File: config.mk
export PLATFORM = ihp-sg13g2
export DESIGN_NAME = cus19_store_buffer_flat
export DESIGN_NICKNAME = d
export VERILOG_FILES = /design/src/rtl/cus19_store_buffer_if.sv /design/src/rtl/cus19_store_buffer.sv /design/src/flat_wrapper.sv
export SDC_FILE = /design/constraint.sdc
export NUM_CORES = 1
export LEC_CHECK = 0
export BUFFER_PORTS_ARGS = -buffer_cell sg13g2_buf_2
export CORE_MARGIN = 30
export CORE_UTILIZATION = 56
export CTS_CLUSTER_DIAMETER = 40
export DETAILED_ROUTE_END_ITERATION = 16
export PLACE_DENSITY = 0.82
export SYNTH_ARGS = -nofsm -noshare
export SYNTH_HDL_FRONTEND = slang
export SYNTH_SLANG_ARGS = --single-unit
File: constraint.sdc
create_clock -name clk -period 1.43 [get_ports clk]
set_input_delay 0.0715 -clock clk [delete_from_list [all_inputs] [get_ports clk]]
set_output_delay 0.0715 -clock clk [all_outputs]
set_load 0.005 [all_outputs]
File: src/rtl/cus19_store_buffer_if.sv
// Store-buffer bus bundle: IE store handshake, DM write handshake, status and load-forward lookup.
// The master side is the IE/DM environment, the slave side is the buffer itself.
interface cus19_store_buffer_if #(
    parameter int ADDR_W = 11,
    parameter int DATA_W = 8,
    parameter int DEPTH  = 4
);
    localparam int CNT_W = $clog2(DEPTH) + 1;

    logic              st_valid_in;
    logic [ADDR_W-1:0] st_addr_in;
    logic [DATA_W-1:0] st_data_in;
    logic              st_ready_out;
    logic [ADDR_W-1:0] dm_wr_addr_out;
    logic [DATA_W-1:0] dm_wr_data_out;
    logic              dm_write_req;
    logic              dm_write_ack;
    logic [CNT_W-1:0]  count_out;
    logic              full_out;
    logic              empty_out;
    logic [ADDR_W-1:0] ld_addr_in;
    logic              fwd_hit_out;
    logic [DATA_W-1:0] fwd_data_out;

    modport master (
        output st_valid_in, st_addr_in, st_data_in, dm_write_ack, ld_addr_in,
        input  st_ready_out, dm_wr_addr_out, dm_wr_data_out, dm_write_req,
               count_out, full_out, empty_out, fwd_hit_out, fwd_data_out
    );

    modport slave (
        input  st_valid_in, st_addr_in, st_data_in, dm_write_ack, ld_addr_in,
        output st_ready_out, dm_wr_addr_out, dm_wr_data_out, dm_write_req,
               count_out, full_out, empty_out, fwd_hit_out, fwd_data_out
    );
endinterface

File: src/rtl/cus19_store_buffer.sv
// Posted-store FIFO between IE and Data Memory; stores drain in order over a req/ack handshake.
// Define STORE_FWD_EN to add a youngest-match store-to-load forwarding lookup.
module cus19_store_buffer #(
    parameter int ADDR_W = 11,
    parameter int DATA_W = 8,
    parameter int DEPTH  = 4
) (
    input logic              clk,
    input logic              rst,
    cus19_store_buffer_if.slave sb
);
    localparam int PTR_W = $clog2(DEPTH);
    localparam int CNT_W = PTR_W + 1;

    logic [ADDR_W-1:0] addr_mem [DEPTH];
    logic [DATA_W-1:0] data_mem [DEPTH];
    logic [PTR_W-1:0]  wr_ptr;
    logic [PTR_W-1:0]  rd_ptr;
    logic [CNT_W-1:0]  count;
    logic              full;
    logic              empty;
    logic              enq;
    logic              deq;

    assign full  = (count == CNT_W'(DEPTH));
    assign empty = (count == '0);
    assign enq   = sb.st_valid_in && !full;
    assign deq   = sb.dm_write_ack && !empty;

    // DEPTH is a power of two, so natural pointer overflow gives the modulo wrap.
    always_ff @(posedge clk or posedge rst) begin
        if (rst) begin
            wr_ptr <= '0;
            rd_ptr <= '0;
            count  <= '0;
        end else begin
            if (enq) wr_ptr <= wr_ptr + PTR_W'(1);
            if (deq) rd_ptr <= rd_ptr + PTR_W'(1);
            if (enq && !deq)
                count <= count + CNT_W'(1);
            else if (deq && !enq)
                count <= count - CNT_W'(1);
        end
    end

    always_ff @(posedge clk) begin
        if (enq) begin
            addr_mem[wr_ptr] <= sb.st_addr_in;
            data_mem[wr_ptr] <= sb.st_data_in;
        end
    end

    assign sb.st_ready_out   = !full;
    assign sb.dm_write_req   = !empty;
    assign sb.dm_wr_addr_out = empty ? '0 : addr_mem[rd_ptr];
    assign sb.dm_wr_data_out = empty ? '0 : data_mem[rd_ptr];
    assign sb.count_out      = count;
    assign sb.full_out       = full;
    assign sb.empty_out      = empty;

`ifdef STORE_FWD_EN
    logic [PTR_W-1:0]  fwd_idx;
    logic              fwd_hit;
    logic [DATA_W-1:0] fwd_data;

    // Scan oldest to youngest so the last match found is the youngest one.
    always_comb begin
        fwd_idx  = rd_ptr;
        fwd_hit  = 1'b0;
        fwd_data = '0;
        for (int i = 0; i < DEPTH; i++) begin
            fwd_idx = rd_ptr + PTR_W'(i);
            if ((CNT_W'(i) < count) && (addr_mem[fwd_idx] == sb.ld_addr_in)) begin
                fwd_hit  = 1'b1;
                fwd_data = data_mem[fwd_idx];
            end
        end
    end

    assign sb.fwd_hit_out  = fwd_hit;
    assign sb.fwd_data_out = fwd_data;
`else
    assign sb.fwd_hit_out  = 1'b0;
    assign sb.fwd_data_out = '0;
`endif
endmodule

File: src/flat_wrapper.sv
// flat-port wrapper written by rule: the top's interface ports become plain ports
module cus19_store_buffer_flat 
#(
    parameter int ADDR_W = 11,
    parameter int DATA_W = 8,
    parameter int DEPTH  = 4
)
  (clk, rst, sb_st_valid_in, sb_st_addr_in, sb_st_data_in, sb_dm_write_ack, sb_ld_addr_in, sb_st_ready_out, sb_dm_wr_addr_out, sb_dm_wr_data_out, sb_dm_write_req, sb_count_out, sb_full_out, sb_empty_out, sb_fwd_hit_out, sb_fwd_data_out);
  cus19_store_buffer_if #(.ADDR_W(ADDR_W), .DATA_W(DATA_W), .DEPTH(DEPTH)) sb_i ();
  input logic clk;
  input logic rst;
  input wire logic [$bits(sb_i.st_valid_in)-1:0] sb_st_valid_in;
  input wire logic [$bits(sb_i.st_addr_in)-1:0] sb_st_addr_in;
  input wire logic [$bits(sb_i.st_data_in)-1:0] sb_st_data_in;
  input wire logic [$bits(sb_i.dm_write_ack)-1:0] sb_dm_write_ack;
  input wire logic [$bits(sb_i.ld_addr_in)-1:0] sb_ld_addr_in;
  output wire logic [$bits(sb_i.st_ready_out)-1:0] sb_st_ready_out;
  output wire logic [$bits(sb_i.dm_wr_addr_out)-1:0] sb_dm_wr_addr_out;
  output wire logic [$bits(sb_i.dm_wr_data_out)-1:0] sb_dm_wr_data_out;
  output wire logic [$bits(sb_i.dm_write_req)-1:0] sb_dm_write_req;
  output wire logic [$bits(sb_i.count_out)-1:0] sb_count_out;
  output wire logic [$bits(sb_i.full_out)-1:0] sb_full_out;
  output wire logic [$bits(sb_i.empty_out)-1:0] sb_empty_out;
  output wire logic [$bits(sb_i.fwd_hit_out)-1:0] sb_fwd_hit_out;
  output wire logic [$bits(sb_i.fwd_data_out)-1:0] sb_fwd_data_out;
  assign sb_i.st_valid_in = sb_st_valid_in;
  assign sb_i.st_addr_in = sb_st_addr_in;
  assign sb_i.st_data_in = sb_st_data_in;
  assign sb_i.dm_write_ack = sb_dm_write_ack;
  assign sb_i.ld_addr_in = sb_ld_addr_in;
  assign sb_st_ready_out = sb_i.st_ready_out;
  assign sb_dm_wr_addr_out = sb_i.dm_wr_addr_out;
  assign sb_dm_wr_data_out = sb_i.dm_wr_data_out;
  assign sb_dm_write_req = sb_i.dm_write_req;
  assign sb_count_out = sb_i.count_out;
  assign sb_full_out = sb_i.full_out;
  assign sb_empty_out = sb_i.empty_out;
  assign sb_fwd_hit_out = sb_i.fwd_hit_out;
  assign sb_fwd_data_out = sb_i.fwd_data_out;
  cus19_store_buffer #(.ADDR_W(ADDR_W), .DATA_W(DATA_W), .DEPTH(DEPTH)) u_core (.clk(clk), .rst(rst), .sb(sb_i));
endmodule
==> Word level (Yosys, flattened, before mapping) <==
Memory sizes are Yosys's and may differ from the RTL's.
Index checks and enable logic that the tools add are counted.
{ "op_classes": {"add_sub_neg": 4, "eq_ne": 1, "n_mux": 6, "reduce_logical": 10} }
{ "op_table": {"columns": ["operator", "n"], "rows": [
  ["11-bit 2-to-1 mux", 1],
  ["8-bit 2-to-1 mux", 1],
  ["3-bit 2-to-1 mux", 2],
  ["2-bit by 1-bit adder with 2-bit output (second input constant)", 2],
  ["1-bit logical AND", 4],
  ["1-bit logical NOT", 4],
  ["3-bit by 1-bit adder with 3-bit output (second input constant)", 1],
  ["3-bit equality test (second input constant)", 1],
  ["3-bit logical NOT", 1],
  ["3-bit by 1-bit subtractor with 3-bit output (second input constant)", 1],
  ["1-bit 2-to-1 mux", 2],
  ["2-bit nonzero test", 1]
]} }
{ "word_totals": {"reg_bits": 7, "ram_bits": 76, "elab_cells": 26, "n_memories": 2} }
{ "memory_table": {"columns": ["memory", "words", "word_bits", "rd", "rd_ports_with_merged_regs", "write_ports", "line_no", "text"], "rows": [
  ["u_core.addr_mem", 4, 11, 1, 0, 1, "cus19_store_buffer.sv:15", "logic [ADDR_W-1:0] addr_mem [DEPTH];"],
  ["u_core.data_mem", 4, 8, 1, 0, 1, "cus19_store_buffer.sv:16", "logic [DATA_W-1:0] data_mem [DEPTH];"]
]} }

==> Logic depth before layout (Yosys ltp) <==
Gate-level depths: netlist of the first run.
{ "logic_depth": {"word_depth": 7, "mapped_depth": 8, "mapped_depth_nobuf": 5} }

==> Worst setup path after synthesis of the first run <==
OpenSTA, ideal clock, no wires.
{ "synth_path": {"kind": "flip-flop to flip-flop", "start": "reg u_core.count[0], in the netlist u_core.sb.count_out[0]", "end": "mem u_core.addr_mem[0][8]", "setup_time_ns": 0.122, "arrival_ns": 0.982, "required_time_ns": 1.308, "path_slack_ns": 0.326, "path_stages_with_launch": 8, "n_path_buf": 3, "synth_period_minus_slack_ns": 1.104, "cell_sequence": "dfrbpq_1 > buf_8 > nand2b_1 > o21ai_1 > nor3_1 > buf_4 > buf_8 > mux2_1"} }
{ "synth_via": {"elab_chain_len": 5} }
{ "synth_lines": {"columns": ["element", "line_no", "text"], "rows": [
  ["start: declaration", "cus19_store_buffer.sv:19", "logic [CNT_W-1:0] count;"],
  ["start signal: assignment", "cus19_store_buffer.sv:40", "count <= count + CNT_W'(1);"],
  ["start signal: assignment", "cus19_store_buffer.sv:42", "count <= count - CNT_W'(1);"],
  ["3-bit equality test", "cus19_store_buffer.sv:25", "assign full = (count == CNT_W'(DEPTH));"],
  ["1-bit logical NOT", "cus19_store_buffer.sv:27", "assign enq = sb.st_valid_in && !full;"],
  ["1-bit logical AND", "cus19_store_buffer.sv:27", null],
  ["1-bit 2-to-1 mux", "cus19_store_buffer.sv:47", "if (enq) begin"],
  ["1-bit 2-to-1 mux (implied by the code)", "cus19_store_buffer.sv:48", "addr_mem[wr_ptr] <= sb.st_addr_in;"],
  ["end: declaration", "cus19_store_buffer.sv:15", null]
]} }
Every way passes these cells.

==> Worst setup path in the final report of the first run <==
{ "layout_path": {"start": "reg u_core.count[2], in the netlist u_core.sb.count_out[2]", "end": "out sb_dm_wr_addr_out[7]"} }
{ "layout_via": {"elab_chain_len": 2} }
{ "layout_lines": {"columns": ["element", "line_no", "text"], "rows": [
  ["3-bit logical NOT", "cus19_store_buffer.sv:26", "assign empty = (count == '0);"],
  ["11-bit 2-to-1 mux", "cus19_store_buffer.sv:55", "assign sb.dm_wr_addr_out = empty ? '0 : addr_mem[rd_ptr];"],
  ["end: declaration", "flat_wrapper.sv:18", "output wire logic [$bits(sb_i.dm_wr_addr_out)-1:0] sb_dm_wr_addr_out;"]
]} }
Every way passes these cells.

==> results of run 1 <==
==> worst min-delay path by stage <==
stage | to | slack [ns] | cells after the start
floorplan | u_core.addr_mem[0][8] | 0.20 | 1
global placement | u_core.addr_mem[2][4] | 0.29 | 2
detailed placement | u_core.addr_mem[2][0] | 0.29 | 2
CTS | u_core.wr_ptr[0] | 0.05 | 3
finish | u_core.wr_ptr[0] | 0.08 | 3
global route | u_core.wr_ptr[0] | 0.06 | 3
==> state kept, by name (all words and copies together) (netlist names) <==
name                 flops
u_core.addr_mem         44
u_core.data_mem         32
u_core.rd_ptr            2
u_core.sb.count_out      3
u_core.wr_ptr            2
==> layer usage <==
metal   up-vias  global-route usage (%)
Metal2     1040                    14.9
Metal5        -                       0
Metal4        0                       0
Metal1     1295                       -
Metal3       20                    8.50
==> layout make-up <==
cell class	count	area, µm²
Timing Repair Buffer	97	1030
Inverter	5	27.2
Sequential cell	83	4070
Tie cell	85	617
Clock inverter	13	70.8
Clock buffer	17	392
Fill cell	517	3430
Multi-Input combinational cell	148	2620
==> metrics by stage <==
step	cell area, µm²	std cells	hold WS [ns]
5_1_grt	8830	448	0.0622
3_3_place_gp	8010	395	0.288
3_5_place_dp	8010	395	0.289
4_1_cts	8800	445	0.0515
2_1_floorplan	7650	348	0.201
6_report	8830	448	0.0751
==> power breakdown <==
part / total, mW / switching, mW / internal (mW)
Sequential: 5.22 / 0.465 / 4.75
Combinational: 3.20 / 1.10 / 2.10
Clock: 1.47 / 0.604 / 0.870
Total: 9.89 / 2.17 / 7.72
==> worst min-delay path: stages <==
cell	delay [ns]
buf_2	0.09
o21ai_1	0.11
xnor2_1	0.09
==> cells in the final DEF (no fill, tap or decap), types with 6 or more instances in the layout <==
master and instances:
inv_1 18, buf_2 57, buf_8 18, tiehi 76, mux2_1 77, dlygate4sd3_1 20, buf_1 17, nor3_1 6
nor2b_1 22, mux4_1 19, dfrbpq_1 82, tielo 9
==> kinds of logic (layout without fill, tap and decap cells) <==
| family | Yosys count | count (layout) |
|---|---|---|
| AND/OR/NAND/NOR | 40 | 40 |
| buffers and inverters | 32 | 132 |
| other | 2 | 85 |
| multiplexers | 96 | 96 |
| flip-flops | 83 | 83 |
| XOR/XNOR | 4 | 4 |
| AO/OA/AOI/OAI | 8 | 8 |
==> what timing repair did <==
action | CTS | global route
hold endpoints to repair | 78 | 0
setup buffers | 0 | 3
setup endpoints to repair | 0 | 13
resized for setup | 0 | 3
hold buffers | 20 | 0
==> flow_summary.toml, run 1 <==
[die]
tap_cells = 0
core_mm2 = 0.0123
die_h_um = 172
die_w_um = 172
rows = 29
start_util_pct = 57.5
io_pins = 69
die_area_mm2 = 0.0296

[clock_network]
clkTransAtPathRegs_ns = 0.04
cts_tree = "built"
cts_sinks = 83
cts_max_level = 4
cts_inserted_buffers = 17
cts_max_path_buffers = 2
clock_latency_ns = 0.34
clock-root-buffer = "buf_4"

[synthesis]
yosys.area_share.simple_pct = 5.15
yosysTopAreaCell = "dfrbpq_1"
synth-compound-area-share_pct = 1.16
yosys_warnings = 1
yosysTopAreaCellShare_pct = 57.7
syn_area_mm2 = 0.00704
synthFlopType = "dfrbpq_1"
synth_cells = 265
synth_comb_area_leader = "multiplexers"
yosysMostFrequentCell = "dfrbpq_1"
yosys.area_share.xor_xnor_pct = 0.824
ys_top_cells_by_area = "dfrbpq_1 (58%), mux2_1 (20%), mux4_1 (10%), nor2b_1 (2.8%), buf_8 (1.7%)"
synthMuxAreaShare_pct = 30.1
synth_seq_cells = 83
yosysSeqAreaShare_pct = 57.7
ys_types = 24
netlist_top_cells_count = "dfrbpq_1 (83), mux2_1 (77), nor2b_1 (22)"
syn_avg_cell_area_um2 = 26.6

[route]
dr.pass1.iters = 4
wl_metal4_um = 89
final_antenna_net_count = 0
wl_per_cell_um = 26.7
dr.max_layer_used = "Metal4"
wl_metal3_mm = 5.00
route.detailed.drc = 0
finalWirelength_mm = 12.0
drt_iter0_drc = 110
num_vias = 2355
viasPerCell = 5.26
wl_metal2_mm = 6.87

[grt]
globalRouteOverflowTotal = 0
grt_usage_pct = 5.66
grt_pass1_vias = 2638
grt_start_max_net_pins = 17
grt_pass1_wl_mm = 18.1
antenna_found_initial = 0

[critical_path]
cpMostUsedCell = "buf_2"
cp_top_family = "buffers and inverters"
critical_path_required_ns = 1.36
slowest_delay_ns = 0.18
critPathCaptureType = "output port"
reg2reg_from = "u_core.sb.count_out[0]"
arrival_ns = 1.22
r2r_end = "u_core.addr_mem[0][10]"
critPathCapture = "sb_dm_wr_addr_out[7]"
critPathLaunchType = "flip-flop"
reg2reg_slack_ns = 0.20
path_class = "reg2out"
cp-startpoint = "u_core.sb.count_out[2]"
worst-path-buf-inv = 4
cp_max_fo = 7
worst-path-stages = 6
critPathSlowestCell = "dfrbpq_1"
rr_worst_depth = 5
path_cells = "buf_1, nor3_1, buf_4, buf_2, nor2b_1, buf_2"

[sta]
final_hold_viol_count = 0
setup_tns_ns = 0
slew_viol_final = 0
relSlewSlack_pct = 89.6
finalSetupViolCount = 0
finalCriticalPeriod_ns = 1.29
maxClockFrequency_mhz = 773
worst_pin_slew_ns = 0.262
layout_setup_ws_ns = 0.136
drv_fanout = 1
fin_crit_sh_pct = 90.5
rsz0062_at_grt = "no"
finClkSkew_ns = 0.00468

[finish]
fin_util_pct = 72.0
area_delta_synth_final_pct = 25.3
nets = 471
antennaDiodeCount = 0
drive_gt1_share_pct = 17.4

[placed_design]
port_buffers = 48
dpl_worst_slack_ns = 0.215
hpwl_mm = 9.05
gp_congestion = 0.493

[power_and_ir_drop]
power_mw = 9.89
powerDensity_mw_per_mm2 = 1120
peakVddDrop_v = 0.00740
p_leak_nw = 279

[run]
cap_violations = 0

[run_status]
violations = "max-fanout violations"
status = "finished, violations left"

[worst_hold_path]
hold_start = "sb_st_valid_in"
hp-class = "in2reg"
Note: power is estimated with default switching activity, not from simulation.
==> run 2: changes to the inputs <==
--- a/config.mk
+++ b/config.mk
@@ -11,6 +11,7 @@
 export CTS_CLUSTER_DIAMETER = 40
 export DETAILED_ROUTE_END_ITERATION = 16
 export PLACE_DENSITY = 0.82
+export SETUP_SLACK_MARGIN = 0.4
 export SYNTH_ARGS = -nofsm -noshare
 export SYNTH_HDL_FRONTEND = slang
 export SYNTH_SLANG_ARGS = --single-unit
==> run 2 against run 1 <==
The run still ends with max-fanout violations unresolved; worst setup slack improved by 0.10 ns; sequential cell count did not move; critical path type is now reg2reg; combinational power up 25%; die area is the same; critical path depth is 2 higher; sequential power about the same; count of clock-buffer cells in the layout unchanged; register-to-register slack improved by 0.04 ns; largest cell class unchanged; largest power group unchanged; utilization grew 5.6 points.
==> flow_summary.toml, run 2 (synthesis results as in run 1) <==
[run_status]
status = "finished, violations left"
violations = "max-fanout violations"

[route]
drt_iter0_drc = 122
dr.pass1.iters = 4
viasPerCell = 5.53
final_antenna_net_count = 0
num_vias = 2619
finalWirelength_mm = 14.0
wl_per_cell_um = 29.5
route.detailed.drc = 0

[die]
die_h_um = 172
die_area_mm2 = 0.0296
start_util_pct = 57.5
core_mm2 = 0.0123
rows = 29
die_w_um = 172
io_pins = 69
tap_cells = 0

[critical_path]
critPathLaunchType = "flip-flop"
critPathCaptureType = "flip-flop"
critPathCapture = "u_core.addr_mem[1][6]"
critPathSlowestCell = "dfrbpq_2"
rr_worst_depth = 8
path_cells = "nand2b_1, o21ai_1, buf_2, buf_2, nor3_2, buf_2, buf_8, mux2_1"
slowest_delay_ns = 0.20
critical_path_required_ns = 1.64
arrival_ns = 1.40
r2r_end = "u_core.addr_mem[1][6]"
worst-path-buf-inv = 4
reg2reg_slack_ns = 0.24
reg2reg_from = "u_core.sb.count_out[0]"
cp_top_family = "buffers and inverters"
path_class = "reg2reg"
worst-path-stages = 8
cpMostUsedCell = "buf_2"
cp-startpoint = "u_core.sb.count_out[0]"
cp_max_fo = 7

[run]
cap_violations = 0

[sta]
relSlewSlack_pct = 91.6
worst_pin_slew_ns = 0.210
rsz0062_at_grt = "yes"
final_hold_viol_count = 0
layout_setup_ws_ns = 0.237
drv_fanout = 1
slew_viol_final = 0
fin_crit_sh_pct = 83.4
whs_ns = 0.0732
finalCriticalPeriod_ns = 1.19
finalSetupViolCount = 0
finClkSkew_ns = 0.00348
setup_tns_ns = 0
maxClockFrequency_mhz = 838

[power_and_ir_drop]
powerDensity_mw_per_mm2 = 1130
p_leak_nw = 269
power_mw = 10.7
peakVddDrop_v = 0.00740

[finish]
regArea_mm2 = 0.00408
fin_cells = 474
largest_reg_flops = 44
drive_gt1_share_pct = 25.3
layout_common_cells = "dfrbpq_1 (78), mux2_1 (77), tiehi (76), buf_2 (61), buf_8 (34)"
fin_util_pct = 77.6
multiInputGateArea_mm2 = 0.00267
fin_area_mm2 = 0.00951
antennaDiodeCount = 0
largest-register = "u_core.addr_mem"
layout_commonest_cell = "dfrbpq_1"
n_fill_cell = 407
nets = 497
area_delta_synth_final_pct = 35.1

[grt]
antenna_found_initial = 0
grt_pass1_wl_mm = 20.0
grt_start_max_net_pins = 17
grt_pass1_vias = 2757
grt_usage_pct = 6.23
globalRouteOverflowTotal = 0

[placed_design]
dpl_worst_slack_ns = 0.0618
hpwl_mm = 8.84
gp_congestion = 0.521
port_buffers = 48
dpl_cell_area_mm2 = 0.00798
dp_cells = 393

[clock_network]
clock_latency_ns = 0.33
cts_tree = "built"
cts_sinks = 83
cts_max_path_buffers = 2
cts_max_level = 4
clkTransAtPathRegs_ns = 0.04
cts_inserted_buffers = 17
clock-root-buffer = "buf_4"

[worst_hold_path]
hp-class = "in2reg"
## run 2: power by group
group | total, mW | switching (mW) | internal (mW)
sequential | 5.25 | 0.491 | 4.76
combinational | 3.99 | 1.33 | 2.65
clock | 1.49 | 0.624 | 0.870
total | 10.7 | 2.45 | 8.29
## run 2: per-layer routing
layer,global-route usage (%),wire [µm],vias to the layer above
Metal5,0,4,-
Metal4,0,330,2
Metal3,8.98,5510,52
Metal1,-,-,1349
Metal2,16.8,8140,1216
## run 2: repair_timing
action	in CTS	in global routing
pin swaps	4	5
endpoints found under the setup margin	100	98
endpoints found under the hold margin	78	0
setup buffers	20	11
hold buffers	20	0
gates resized for setup	51	28
## run 2: worst register-to-register path: cells and delay by family (launching register included)
| kind | cells | stage delay, ns |
|---|---|---|
| multiplexers | 1 | 0.18 |
| AO/OA/AOI/OAI | 1 | 0.07 |
| flip-flops | 1 | 0.20 |
| buffers and inverters | 4 | 0.43 |
| AND/OR/NAND/NOR | 2 | 0.20 |
## run 2: area by class of cell
cell class,instances,share of cell area [%]
inverters,5,0.324
repair buffers,123,17.4
tie cells,85,6.48
flip-flops and latches,83,42.8
clock buffers,17,4.12
clock inverters,13,0.744
multi-input cells,148,28.1
## run 2: worst min-delay path by stage
stage,slack [ns],from,end,cells after the start
2_1_floorplan,0.20,sb_st_addr_in[8],u_core.addr_mem[0][8],1
5_1_grt,0.06,sb_st_valid_in,u_core.sb.count_out[0],4
3_3_place_gp,0.28,sb_dm_write_ack,u_core.rd_ptr[0],3
6_report,0.07,sb_st_valid_in,u_core.sb.count_out[0],4
4_1_cts,0.06,sb_st_valid_in,u_core.sb.count_out[0],4
3_5_place_dp,0.28,sb_dm_write_ack,u_core.rd_ptr[0],3
==> run 3: changes to the inputs <==
--- a/config.mk
+++ b/config.mk
@@ -5,9 +5,10 @@
 export SDC_FILE = /design/constraint.sdc
 export NUM_CORES = 1
 export LEC_CHECK = 0
+export ABC_AREA = 1
 export BUFFER_PORTS_ARGS = -buffer_cell sg13g2_buf_2
 export CORE_MARGIN = 30
-export CORE_UTILIZATION = 56
+export CORE_UTILIZATION = 57
 export CTS_CLUSTER_DIAMETER = 40
 export DETAILED_ROUTE_END_ITERATION = 16
 export PLACE_DENSITY = 0.82
==> constraint.sdc (replaced) <==
create_clock -name clk -period 1.2 [get_ports clk]
set_input_delay 0.06 -clock clk [delete_from_list [all_inputs] [get_ports clk]]
set_output_delay 0.06 -clock clk [all_outputs]
set_load 0.005 [all_outputs]
==> run 3 against run 2 <==
First-iteration DRC count grew to 4.2 times the previous value; die area grew 1.5%; hold slack lost 0.080 ns; final area grew 21%; non-clock buffer count grew 47; largest cell class unchanged; worst setup slack lost 0.28 ns; wire length grew 79%; combinational power grew 74%; the flow finishes with violations (negative hold slack, max-fanout violations, negative setup slack).
==> flow_summary.toml, run 3 <==
[route]
route.detailed.drc = 0
final_antenna_net_count = 0
wl_metal2_mm = 13.0
dr.pass1.iters = 4
finalWirelength_mm = 25.0
drt_iter0_drc = 508
wl_metal4_mm = 2.99
num_vias = 4679
wl_per_cell_um = 35.1
viasPerCell = 6.57
wl_metal3_mm = 8.95

[critical_path]
critical_path_required_ns = 1.14
critPathCaptureType = "output port"
reg2reg_slack_ns = 0.03
arrival_ns = 1.18
critPathLaunchType = "flip-flop"
path_class = "reg2out"
cp_max_fo = 8

[sta]
finalCriticalPeriod_ns = 1.24
finClkSkew_ns = 0.00916
fin_crit_sh_pct = 104
maxClockFrequency_mhz = 804
drv_fanout = 1
relSlewSlack_pct = 90.1
whs_ns = -0.00646
finalSetupViolCount = 9
rsz0062_at_grt = "yes"
final_hold_viol_count = 1
slew_viol_final = 0
worst_pin_slew_ns = 0.248
layout_setup_ws_ns = -0.0435

[power_and_ir_drop]
peakVddDrop_v = 0.0438
p_leak_nw = 201
powerDensity_mw_per_mm2 = 1310
power_mw = 15.0

[grt]
antenna_found_initial = 0
globalRouteOverflowTotal = 0
grt_start_max_net_pins = 17
grt_pass1_wl_mm = 28.0
grt_pass1_vias = 4000
grt_usage_pct = 8.09

[placed_design]
port_buffers = 48
dpl_cell_area_mm2 = 0.00852
hpwl_mm = 10.7
gp_congestion = 0.513

[finish]
antennaDiodeCount = 0
nets = 735
largest_reg_flops = 44
n_fill_cell = 259
area_delta_synth_final_pct = 57.0
drive_gt1_share_pct = 33.6
layout_common_cells = "o21ai_1 (95), dfrbpq_1 (79), tiehi (76), buf_8 (61), buf_2 (60)"
largest-register = "u_core.addr_mem"
fin_area_mm2 = 0.0115
layout_commonest_cell = "o21ai_1"
fin_util_pct = 93.1

[die]
io_pins = 69
die_area_mm2 = 0.0301
tap_cells = 0
die_h_um = 173
rows = 29
core_mm2 = 0.0124
start_util_pct = 59.3
die_w_um = 173

[run_status]
violations = "negative hold slack, max-fanout violations, negative setup slack"
status = "finished, violations left"

[synthesis]
yosys.area_share.simple_pct = 17.5
synthMuxAreaShare_pct = 0
ys_top_cells_by_area = "dfrbpq_1 (55%), o21ai_1 (12%), nand2_1 (8.4%), nand2b_1 (4.8%), a21oi_1 (4.7%)"
ys_types = 21
syn_area_mm2 = 0.00733
syn_avg_cell_area_um2 = 15.7
yosys.area_share.xor_xnor_pct = 1.39
yosys_warnings = 1
synth_seq_cells = 83
yosysSeqAreaShare_pct = 55.4
synth_cells = 468
yosysMostFrequentCell = "o21ai_1"
synth_comb_area_leader = "simple AND/OR/NAND/NOR gates"
yosysTopAreaCell = "dfrbpq_1"
synthFlopType = "dfrbpq_1"
synth-compound-area-share_pct = 16.7
yosysTopAreaCellShare_pct = 55.4
netlist_top_cells_count = "o21ai_1 (95), nand2_1 (85), dfrbpq_1 (83)"

[clock_network]
cts_hold_buf = 20
cts_inserted_buffers = 17
cts_sinks = 83
cts_max_path_buffers = 2
clkTransAtPathRegs_ns = 0.04
cts_max_level = 4
cts_tree = "built"
clock_latency_ns = 0.35
clock-root-buffer = "buf_4"

[worst_hold_path]
hp-class = "in2reg"

[run]
cap_violations = 0
==> run 3: final cells by class <==
class                   instances  area [µm²]  share of cell area (%)
multi-input cells             298        2920                    25.3
tie cells                      85         617                    5.36
flip-flops and latches         83        4070                    35.4
repair buffers                170        3180                    27.6
clock buffers                  17         392                    3.40
clock inverters                13        70.8                   0.615
inverters                      46         263                    2.29
==> run 3: logic make-up after synthesis <==
logic type	count (synthesis)
flops	83
compound gates	134
other cells	2
buf+inv	85
xor+xnor	7
simple gates	157
==> run 3: per-layer routing <==
layer	vias to the layer above	track usage [%]	share of wire (%)
Metal5	-	0	0.27
Metal4	11	0.160	12
Metal3	385	10.8	36
Metal2	2307	22.8	52
Metal1	1976	-	-
==> run 3: critical path: stages (launching register included) <==
cell      delay (ns)
dfrbpq_2        0.21
inv_4           0.05
buf_16          0.09
buf_4           0.10
a21oi_1         0.10
o21ai_1         0.08
a21oi_1         0.10
buf_2           0.11
==> run 3: timing repair <==
item	CTS	global route
endpoints found under the setup margin	103	108
resized for setup	134	105
setup buffers	28	21
pin swaps	29	34
endpoints found under the hold margin	79	1
==> run 3: power by group <==
part | internal [mW] | total (mW) | switching (mW)
logic | 3.62 | 6.95 | 3.33
clock network | 1.04 | 1.91 | 0.869
registers | 5.52 | 6.18 | 0.657
total | 10.2 | 15.0 | 4.86
==> run 3: metrics by stage <==
stage / std cells / worst slack, ns / setup TNS, ns / hold slack (ns)
after floorplan: 551 / 0.284 / 0 / 0.193
after global placement: 613 / 0.0954 / 0 / 0.271
after detailed placement: 613 / 0.0284 / 0 / 0.276
after CTS: 691 / 0.0552 / 0 / -0.0166
after global routing: 712 / -0.138 / -1.71 / -0.0319
final: 712 / -0.0435 / -0.239 / -0.00646
==> run 3: worst paths after layout <==
| kind | to | depth (start not counted) | from |
|---|---|---|---|
| setup / recovery | sb_dm_wr_data_out[0] | 7 | u_core.rd_ptr[0] |
| hold reg to reg | u_core.addr_mem[2][4] | 2 | u_core.addr_mem[2][4] |
| min in group asynchronous | u_core.sb.count_out[2] | 2 | rst |
| setup reg to reg | u_core.data_mem[1][5] | 8 | u_core.sb.count_out[2] |
| max in group asynchronous | u_core.rd_ptr[0] | 2 | rst |
| hold / removal | u_core.wr_ptr[1] | 4 | sb_st_valid_in |
